**config.mk**
```make
export PLATFORM = ihp-sg13g2
export DESIGN_NAME = mem_wb_stage
export DESIGN_NICKNAME = d
export VERILOG_FILES = /design/src/rtl/cpu_defs_pkg.sv /design/src/rtl/mem_wb_stage_load_ext.sv /design/src/rtl/mem_wb_stage.sv
export SDC_FILE = /design/constraint.sdc
export NUM_CORES = 1
export LEC_CHECK = 0
export BUFFER_PORTS_ARGS = -buffer_cell sg13g2_buf_4
export CORE_ASPECT_RATIO = 1.2
export CORE_MARGIN = 25
export CORE_UTILIZATION = 50
export CTS_BUF_LIST = sg13g2_buf_2
export DETAILED_ROUTE_END_ITERATION = 12
export PLACE_DENSITY = 0.79
export SYNTH_ARGS = -nofsm -noshare
export SYNTH_HDL_FRONTEND = slang
export SYNTH_SLANG_ARGS = --single-unit
```
**constraint.sdc**
```tcl
create_clock -name clk -period 2.29 [get_ports clk]
set_clock_uncertainty 0.15 [all_clocks]
set_input_delay 0.458 -clock clk [delete_from_list [all_inputs] [get_ports clk]]
set_output_delay 0.458 -clock clk [all_outputs]
set_load 0.05 [all_outputs]
```
**src/rtl/cpu_defs_pkg.sv**
```systemverilog
// Shared MIPS core definitions: write-back select codes,
// load-type codes and default datapath widths.
package cpu_defs;

  localparam int DATA_W_DEF = 32;
  localparam int REG_AW_DEF = 5;

  localparam logic [1:0] MEMTOREG_ALU  = 2'd0;
  localparam logic [1:0] MEMTOREG_LOAD = 2'd1;
  localparam logic [1:0] MEMTOREG_LINK = 2'd2;
  localparam logic [1:0] MEMTOREG_ZERO = 2'd3;

  localparam logic [2:0] LOAD_LW  = 3'd0;
  localparam logic [2:0] LOAD_LB  = 3'd1;
  localparam logic [2:0] LOAD_LBU = 3'd2;
  localparam logic [2:0] LOAD_LH  = 3'd3;
  localparam logic [2:0] LOAD_LHU = 3'd4;

endpackage

```
**src/rtl/mem_wb_stage_load_ext.sv**
```systemverilog
// Load extension: picks byte/half out of the fetched word
// and sign/zero extends it; words pass through.
module load_ext
  import cpu_defs::*;
#(
  parameter int DATA_W = DATA_W_DEF
) (
  input  logic [1:0]        off,
  input  logic [DATA_W-1:0] rdata,
  input  logic [2:0]        load_type,
  output logic [DATA_W-1:0] ext
);

  logic [7:0]  byte_sel;
  logic [15:0] half_sel;

  // Lane select; half ignores off[0] (no alignment trap here)
  always_comb begin
    byte_sel = rdata[8*off +: 8];
    half_sel = rdata[16*off[1] +: 16];
  end

  // Extend the selected lane according to the load kind
  always_comb begin
    ext = rdata;
    unique case (load_type)
      LOAD_LB:  ext = {{(DATA_W-8){byte_sel[7]}}, byte_sel};
      LOAD_LBU: ext = {{(DATA_W-8){1'b0}}, byte_sel};
      LOAD_LH:  ext = {{(DATA_W-16){half_sel[15]}}, half_sel};
      LOAD_LHU: ext = {{(DATA_W-16){1'b0}}, half_sel};
      default:  ext = rdata;
    endcase
  end

endmodule

```
**src/rtl/mem_wb_stage.sv**
```systemverilog
// MEM/WB pipeline register: write-back select, stall/flush,
// forwarding source and retired-instruction counter.
module mem_wb_stage
  import cpu_defs::*;
#(
  parameter int DATA_W      = DATA_W_DEF,
  parameter int REG_AW      = REG_AW_DEF,
  parameter int LINK_OFFSET = 8,
  parameter int CNT_W       = 32
) (
  input  logic              clk,
  input  logic              reset,
  input  logic              stall,
  input  logic              flush,
  input  logic              in_valid,
  input  logic [DATA_W-1:0] in_alu_result,
  input  logic [DATA_W-1:0] in_read_data,
  input  logic [DATA_W-1:0] in_pc,
  input  logic [1:0]        in_mem_to_reg,
  input  logic [2:0]        in_load_type,
  input  logic              in_reg_write,
  input  logic [REG_AW-1:0] in_rd,
  output logic              wb_valid,
  output logic              wb_we,
  output logic [REG_AW-1:0] wb_addr,
  output logic [DATA_W-1:0] wb_data,
  output logic              fwd_hit_en,
  output logic [CNT_W-1:0]  retired_count
);

  logic [DATA_W-1:0] load_val;
  logic [DATA_W-1:0] sel_data;

  logic              valid_d, valid_q;
  logic              we_d,    we_q;
  logic [REG_AW-1:0] addr_d,  addr_q;
  logic [DATA_W-1:0] data_d,  data_q;
  logic [CNT_W-1:0]  cnt_d,   cnt_q;

  load_ext #(
    .DATA_W(DATA_W)
  ) u_load_ext (
    .off      (in_alu_result[1:0]),
    .rdata    (in_read_data),
    .load_type(in_load_type),
    .ext      (load_val)
  );

  // Write-back source select ahead of the register
  always_comb begin
    sel_data = '0;
    unique case (in_mem_to_reg)
      MEMTOREG_ALU:  sel_data = in_alu_result;
      MEMTOREG_LOAD: sel_data = load_val;
      MEMTOREG_LINK: sel_data = in_pc + DATA_W'(LINK_OFFSET);
      MEMTOREG_ZERO: sel_data = '0;
      default:       sel_data = '0;
    endcase
  end

  // Next state: reset > flush > stall > load
  always_comb begin
    valid_d = valid_q;
    we_d    = we_q;
    addr_d  = addr_q;
    data_d  = data_q;
    cnt_d   = cnt_q;
    if (reset) begin
      valid_d = 1'b0;
      we_d    = 1'b0;
      addr_d  = '0;
      data_d  = '0;
      cnt_d   = '0;
    end else if (flush) begin
      valid_d = 1'b0;
      we_d    = 1'b0;
      addr_d  = '0;
      data_d  = '0;
    end else if (!stall) begin
      valid_d = in_valid;
      we_d    = in_valid & in_reg_write
              & (in_rd != '0);
      addr_d  = in_rd;
      data_d  = sel_data;
      cnt_d   = cnt_q + CNT_W'(in_valid);
    end
  end

  // Stage registers; reset folded into next-state logic
  always_ff @(posedge clk) begin
    valid_q <= valid_d;
    we_q    <= we_d;
    addr_q  <= addr_d;
    data_q  <= data_d;
    cnt_q   <= cnt_d;
  end

  // Outputs come straight from flops
  always_comb begin
    wb_valid      = valid_q;
    wb_we         = we_q;
    wb_addr       = addr_q;
    wb_data       = data_q;
    fwd_hit_en    = we_q;
    retired_count = cnt_q;
  end

endmodule

```
# Yosys cells after proc, flatten, opt, wreduce, memory -nomap -nowiden
# Cells that the tools add are included.
# op_classes
addsub,2
n_eq_ne,7
shift,2
muxes,2
bitwise_logic,4
reduce_logical,4
# ops
operator,count
$pmux W32 S4,2
$add A32 B1 Y32,1
$add A32 B4 Y32 const B,1
$shiftx A32 B6 Y16,1
$shiftx A32 B6 Y8,1
$eq A3 B2 Y1 const B,2
$reduce_bool A5 Y1,1
$eq A2 B2 Y1 const B,2
$eq A3 B1 Y1 const B,1
$eq A3 B3 Y1 const B,1
$and A1 B1 Y1,2
$eq A2 B1 Y1 const B,1
$logic_not A2 Y1,1
$not A1 Y1,2
$reduce_and A2 Y1,1
$reduce_or A2 Y1,1
# word_totals
register_bits,71
inputBits,112
wordCells,26

# Logic depth before layout (Yosys ltp)
# Gate-level depths: netlist (run 1).
# depth
ltp_word,3
mapped_depth,9
ltp_nobuf,6

# Cells and area by module
# A second synthesis (run 1) with hierarchy kept.
# hier_totals
cells_unflattened,700
hier_area_um2,9847.7
# by_module_without_submodules
mod,n_inst,cells_each,area_per_inst_um2
mem_wb_stage,1,534,8193.6
load_ext,1,166,1654.0

# Worst setup path before layout (run 1)
# No wires, ideal clock.
# synth_path
path_kind,in2reg
from,input port stall
to,register cnt_q[31] (netlist: retired_count[31])
setup_time_ps,123
arrival_ps,1505
slack_ps,513
path_stages,8
path_cell_list,buf_8 nand2b_2 nor4_2 nand4_1 buf_4 nor4_2 a21o_1 a21oi_1
# synth_via
elab_chain_len,2
# synth_rtl
item,line,text
"start, declared",mem_wb_stage.sv:13,"input logic stall,"
$not A1 Y1 (no source line),n/a,
$reduce_and A2 Y1 (no source line),n/a,
"end signal, assigned",mem_wb_stage.sv:95,cnt_q <= cnt_d;
"end, declared",mem_wb_stage.sv:38,"logic [CNT_W-1:0] cnt_d, cnt_q;"
# Every way passes these cells.
# A chain may end at the register's enable or synchronous reset.

# Worst setup path after layout (run 1)
# layout_path
from,register cnt_q[16] (netlist: retired_count[16])
to,register cnt_q[31] (netlist: retired_count[31])
# layout_via
elab_chain_len,1
# layout_rtl
item,line,text
$add A32 B1 Y32,mem_wb_stage.sv:85,cnt_d = cnt_q + CNT_W'(in_valid);
# Every way passes these cells.

==> impl_metrics.tcl, run 1 <==
set metrics [dict create \
    post_route_cells_drive_above_1_share 0.240 \
    fin_crit_sh 0.762 \
    post_synth_instance_area_um2 8580 \
    clockRootBuffer "buf_2" \
    first_iter_violations 391 \
    initial_utilization 0.515 \
    synth-compound-area-share 0.172 \
    route.vias.total 5038 \
    clk_pin_slew_worst_paths_ns 0.06 \
    worstHoldPathType "in2reg" \
    power_per_standard_cell_area_nw_per_um2 216 \
    clock-sinks 71 \
    synth_comb_area_leader "simple AND/OR/NAND/NOR gates" \
    ys_seq_elements 71 \
    max_freq_ghz 0.573 \
    synth_largest_area_cell "dfrbpq_1" \
    drt.antenna.violating_nets 0 \
    placementRows 37 \
    worst_r2r_startpoint "retired_count[16]" \
    metal4_wirelength_um 920 \
    syn2layout_area_growth_pct 38.9 \
    die_width_um 170 \
    timing.final.crit_period_ns 1.74 \
    power_leakage_nw 374 \
    timing.final.ws_setup_ns 0.545 \
    detailedPlacementHpwl_um 21000 \
    synthSimpleGateAreaFrac 0.220 \
    routabilityCongestion 0.608 \
    post_cts_setup_buffers 0 \
    firstDrtPassIters 5 \
    num-nets-final 959 \
    slew_viol_final 0 \
    xor_xnor_share_of_the_synthesized_area 0.103 \
    portBuffers 183 \
    core-area_um2 16600 \
    run_status "finished with violations" \
    maximum_count_of_clock_buffers_along_a_single_path 2 \
    tritoncts.num_buffers 17 \
    die_y_um 194 \
    insertion_delay_ns 0.33 \
    max_cap_violations 0 \
    maximum_fanout_encountered_on_the_critical_timing_path 7 \
    detail_route.vias_per_cell 5.90 \
    cp-end-kind "flip-flop" \
    synth_seq_area_share 0.405 \
    cts-htree-levels 4 \
    slew_headroom 0.830 \
    final.setup.tns_ns 0 \
    floorplan.tapcells 0 \
    cp-start-kind "flip-flop" \
    gr-usage-all-layers 0.101 \
    worstPathArrival_ns 1.80 \
    worstPathRequired_ns 2.34 \
    rsz_0062_raised_after_global_routing "no" \
    post-place-ws_ns 0.258 \
    routed.top_layer "Metal5" \
    vdd_drop_max_mv 2.95 \
    synth.area.mux_share 0.0216 \
    wl_metal2_um 11500 \
    timing.setup.critical_path_class "reg2reg" \
    dieArea_um2 32800 \
    grt_pass1_vias 5136 \
    pin_count 184 \
    routedWlPerCell_um 28.5 \
    critical_path.startpoint "retired_count[16]" \
    postRouteWirelength_um 24300 \
    tritoncts "built" \
    route.metal3.wl_um 11900 \
    cts_hold_buffers 0 \
    finalSetupViolations 0 \
    netlist_top_cells_area "dfrbpq_1 41%, a221oi_1 9.6%, xnor2_1 6.3%" \
    synth_cells 574 \
    tightestPinTransition_ns 0.425 \
    fanout_violations 1 \
    grt-ovfl-total 0 \
    cts.repair.resized 0 \
    synth.yosys.warnings 1 \
    drc_errors 0 \
    post_synth_num_cell_types 35 \
    postSynthAreaPerCell_um2 14.9 \
    worstHoldStart "reset" \
    wire_length_of_the_first_global_routing_pass_um 36500 \
    antenna_found_initial 0 \
    num_antenna_cells 0 \
    failed_checks "max-fanout violations" \
    synth.top_cell.area_share 0.405 \
    hold_violations 0 \
    grt_max_degree 17 \
]
-- metal layers --
metal	up-vias	track usage
Metal1	2545	-
Metal4	4	0.00125
Metal3	178	0.171
Metal2	2311	0.238
Metal5	-	0
-- report_power, final --
group          switching, W  total [W]  internal, W
registers         0.0000105    0.00171      0.00170
clock network      0.000285   0.000441     0.000156
logic              0.000231   0.000425     0.000193
total              0.000527    0.00257      0.00205
-- through the flow --
step | instances | hold slack [ns] | util | power [W] | area (um^2)
floorplan | 644 | 0.269 | - | 0.00195 | 9090
global placement | 828 | 0.139 | 0.703 | 0.00215 | 11700
detailed placement | 828 | 0.148 | 0.703 | 0.00216 | 11700
CTS | 854 | 0.0960 | 0.716 | 0.00258 | 11900
global route | 854 | 0.0515 | 0.716 | 0.00267 | 11900
finish | 854 | 0.119 | 0.716 | 0.00257 | 11900
-- cells in the final DEF (no fill, tap or decap), drive strengths merged --
| cell type | n |
|---|---|
| a21o | 8 |
| a21oi | 28 |
| a221oi | 57 |
| a22oi | 11 |
| and2 | 9 |
| and3 | 11 |
| and4 | 5 |
| buf | 246 |
| dfrbpq | 71 |
| inv | 63 |
| mux2 | 6 |
| mux4 | 2 |
| nand2 | 50 |
| nand2b | 15 |
| nand3 | 14 |
| nand3b | 3 |
| nand4 | 13 |
| nor2 | 55 |
| nor2b | 4 |
| nor3 | 18 |
| nor4 | 6 |
| o21ai | 19 |
| or2 | 5 |
| or3 | 1 |
| or4 | 2 |
| tiehi | 71 |
| xnor2 | 37 |
| xor2 | 24 |
-- worst max-delay path, stage by stage (launching register included) --
cell and delay [ns]:
dfrbpq_1 0.26, nand3_1 0.14, nor3_2 0.18, nand4_1 0.37
nor4_2 0.27, nand3_1 0.12, a21oi_1 0.10
-- path summary, 6_finish.rpt --
path / cells past startpoint / slack, ns / to
max: 6 / 0.55 / retired_count[31]
min: 2 / 0.12 / retired_count[20]
max reg2reg: 6 / 0.55 / retired_count[31]
min reg2reg: 2 / 0.17 / wb_addr[2]
-- flip-flops by register name (all words and copies together) (netlist names) --
| name | cells |
|---|---|
| fwd_hit_en | 1 |
| retired_count | 32 |
| wb_addr | 5 |
| wb_data | 32 |
| wb_valid | 1 |
-- cells in the mapped netlist (all sizes together) --
cell,instances
nand3,14
nor2b,4
tiehi,1
buf,45
nand2b,15
and2,9
a221oi,57
xor2,24
nand4,13
dfrbpq,71
nor4,6
o21ai,19
mux4,2
a22oi,11
a21o,8
nor3,18
inv,54
nor2,55
and3,11
nand2,50
nand3b,3
or4,2
xnor2,37
and4,5
a21oi,28
or2,5
or3,1
mux2,6
-- cell type report --
| type | instances | area (um^2) |
|---|---|---|
| repair buffers | 229 | 2990 |
| inverters | 54 | 294 |
| clock buffers | 17 | 154 |
| flip-flops and latches | 71 | 3480 |
| multi-input cells | 403 | 4430 |
| clock inverters | 9 | 49.0 |
| fillers | 789 | 4730 |
| tie cells | 71 | 515 |
-- cell families after synthesis --
logic type,after synthesis
other,1
xor gates and xnor gates,61
muxes,8
DFF,71
and+or+nand+nor,211
buffers and inverters,99
AOI/OAI and AO/OA,123
(Power assumes the default switching activity.)
==> run 2, diff against run 1 <==
--- a/config.mk
+++ b/config.mk
@@ -8,10 +8,10 @@
 export BUFFER_PORTS_ARGS = -buffer_cell sg13g2_buf_4
 export CORE_ASPECT_RATIO = 1.2
 export CORE_MARGIN = 25
-export CORE_UTILIZATION = 50
+export CORE_UTILIZATION = 48
 export CTS_BUF_LIST = sg13g2_buf_2
 export DETAILED_ROUTE_END_ITERATION = 12
-export PLACE_DENSITY = 0.79
+export PLACE_DENSITY = 0.8
 export SYNTH_ARGS = -nofsm -noshare
 export SYNTH_HDL_FRONTEND = slang
 export SYNTH_SLANG_ARGS = --single-unit
==> constraint.sdc (replaced) <==
create_clock -name clk -period 1.6 [get_ports clk]
set_clock_uncertainty 0.15 [all_clocks]
set_input_delay 0.32 -clock clk [delete_from_list [all_inputs] [get_ports clk]]
set_output_delay 0.32 -clock clk [all_outputs]
set_load 0.05 [all_outputs]
==> run 2 against run 1 <==
Against the previous run: the flow still finishes with violations (max-fanout violations); worst hold slack got worse by 0.047 ns; count of clock-buffer cells in the layout unchanged; sequential power up 43%; critical path depth increased by 1; cell area grew 5.3%; routed wire length increased by 4.9%; non-clock buffer count rose by 60; first-iteration DRC count down 5.4%; worst setup slack lost 0.44 ns; die area up 3.0%; sequential share of layout area down 1.4 points; global-route usage rose by 0.26 points; largest power group unchanged.
==> impl_metrics.tcl, run 2 (synthesized netlist as in run 1, its figures left out) <==
set metrics [dict create \
    rsz_0062_raised_after_global_routing "no" \
    clk_pin_slew_worst_paths_ns 0.06 \
    fin_crit_sh 0.934 \
    fanout_violations 1 \
    cp-start-kind "flip-flop" \
    grt-ovfl-total 0 \
    tritoncts "built" \
    num-nets-final 1019 \
    timing.final.ws_setup_ns 0.106 \
    power_leakage_nw 391 \
    floorplan.tapcells 0 \
    critical_path.startpoint "retired_count[8]" \
    layout.cells.most_common_list "187 x buf_4, 84 x buf_1, 71 x tiehi, 68 x dfrbpq_1, 63 x inv_1" \
    clockRootBuffer "buf_2" \
    drt.antenna.violating_nets 0 \
    routedWlPerCell_um 27.9 \
    detailedPlacementHpwl_um 21800 \
    finish.utilization 0.719 \
    firstDrtPassIters 4 \
    worstPathArrival_ns 1.56 \
    final.setup.tns_ns 0 \
    cts-htree-levels 4 \
    wire_length_of_the_first_global_routing_pass_um 38800 \
    failed_checks "max-fanout violations" \
    run_status "finished with violations" \
    portBuffers 183 \
    post_route_cells_drive_above_1_share 0.251 \
    detail_route.vias_per_cell 5.71 \
    clock-sinks 71 \
    power_per_standard_cell_area_nw_per_um2 298 \
    slowest_delay_ns 0.22 \
    tightestPinTransition_ns 0.243 \
    wl_metal2_um 12600 \
    timing.setup.critical_path_class "reg2reg" \
    worst_path_max_delay_cell "dfrbpq_2" \
    die_y_um 196 \
    route.vias.total 5222 \
    hold_violations 0 \
    die_width_um 172 \
    worst_r2r_startpoint "retired_count[8]" \
    antenna_found_initial 0 \
    insertion_delay_ns 0.33 \
    slew_viol_final 0 \
    placementRows 38 \
    timing.final.crit_period_ns 1.49 \
    max_cap_violations 0 \
    metal4_wirelength_um 1020 \
    initial_utilization 0.492 \
    gr-usage-all-layers 0.103 \
    finalSetupViolations 0 \
    num_antenna_cells 0 \
    postRouteWirelength_um 25500 \
    dieArea_um2 33800 \
    cp-end-kind "flip-flop" \
    worstHoldPathType "in2reg" \
    maximum_count_of_clock_buffers_along_a_single_path 2 \
    syn2layout_area_growth_pct 46.2 \
    pin_count 184 \
    core-area_um2 17400 \
    worstPathCellList "and4_2 -> and3_1 -> nand4_1 -> buf_4 -> nor4_2 -> nand3_1 -> a21oi_1" \
    slew_headroom 0.903 \
    worstPathRequired_ns 1.66 \
    grt_pass1_vias 5433 \
    tritoncts.num_buffers 17 \
    family_with_the_most_delay_on_the_worst_path "simple AND/OR/NAND/NOR gates" \
    maximum_fanout_encountered_on_the_critical_timing_path 7 \
    routabilityCongestion 0.621 \
    worstHoldStart "in_read_data[2]" \
    route.metal3.wl_um 11900 \
    grt_max_degree 17 \
    first_iter_violations 370 \
    vdd_drop_max_mv 6.62 \
    max_freq_ghz 0.669 \
    drc_errors 0 \
    layout_commonest_cell "buf_4" \
    post-place-ws_ns -0.125 \
    critical_path.n_buffers_inverters 1 \
]
-- run 2: per-layer routing --
| layer | up-vias | share of wire | GRT usage |
|---|---|---|---|
| Metal1 | 2667 | - | - |
| Metal2 | 2384 | 0.49 | 0.245 |
| Metal3 | 169 | 0.47 | 0.170 |
| Metal4 | 2 | 0.040 | 0.00561 |
| Metal5 | - | 0 | 0 |
-- run 2: final timing paths --
kind         slack, ns                 to  cells after the start
max               0.11  retired_count[31]                      7
min               0.07         wb_data[2]                      3
max reg2reg       0.11  retired_count[31]                      7
min reg2reg       0.16         wb_addr[1]                      2
-- run 2: power by group --
group | internal, W | switching [W] | total (W)
registers | 0.00243 | 0.0000162 | 0.00245
clock network | 0.000223 | 0.000412 | 0.000636
logic | 0.000310 | 0.000346 | 0.000656
-- run 2: metrics by stage --
step	power [W]	std cells	cell area (um^2)	hold slack (ns)
floorplan	0.00279	644	9140	0.269
global placement	0.00311	881	12200	0.139
detailed placement	0.00312	881	12200	0.149
CTS	0.00374	907	12400	0.00212
global route	0.00388	914	12500	0.0169
finish	0.00374	914	12500	0.0720
-- run 2: cell type report --
class,count,area (um^2)
flip-flops and latches,71,3480
fillers,836,4900
inverters,54,294
clock inverters,9,49.0
clock buffers,17,154
multi-input cells,403,4450
tie cells,71,515
repair buffers,289,3600
-- run 2: worst reg2reg max path, stage delays in order (launching register included) --
cell,delay (ns)
dfrbpq_2,0.22
and4_2,0.21
and3_1,0.15
nand4_1,0.12
buf_4,0.13
nor4_2,0.20
nand3_1,0.12
a21oi_1,0.08
-- run 2: what timing repair did --
item / CTS / global route
setup buffers: 0 / 2
endpoints found under the setup margin: 0 / 8
resized for setup: 0 / 6
endpoints found under the hold margin: 0 / 5
hold buffers: 0 / 5
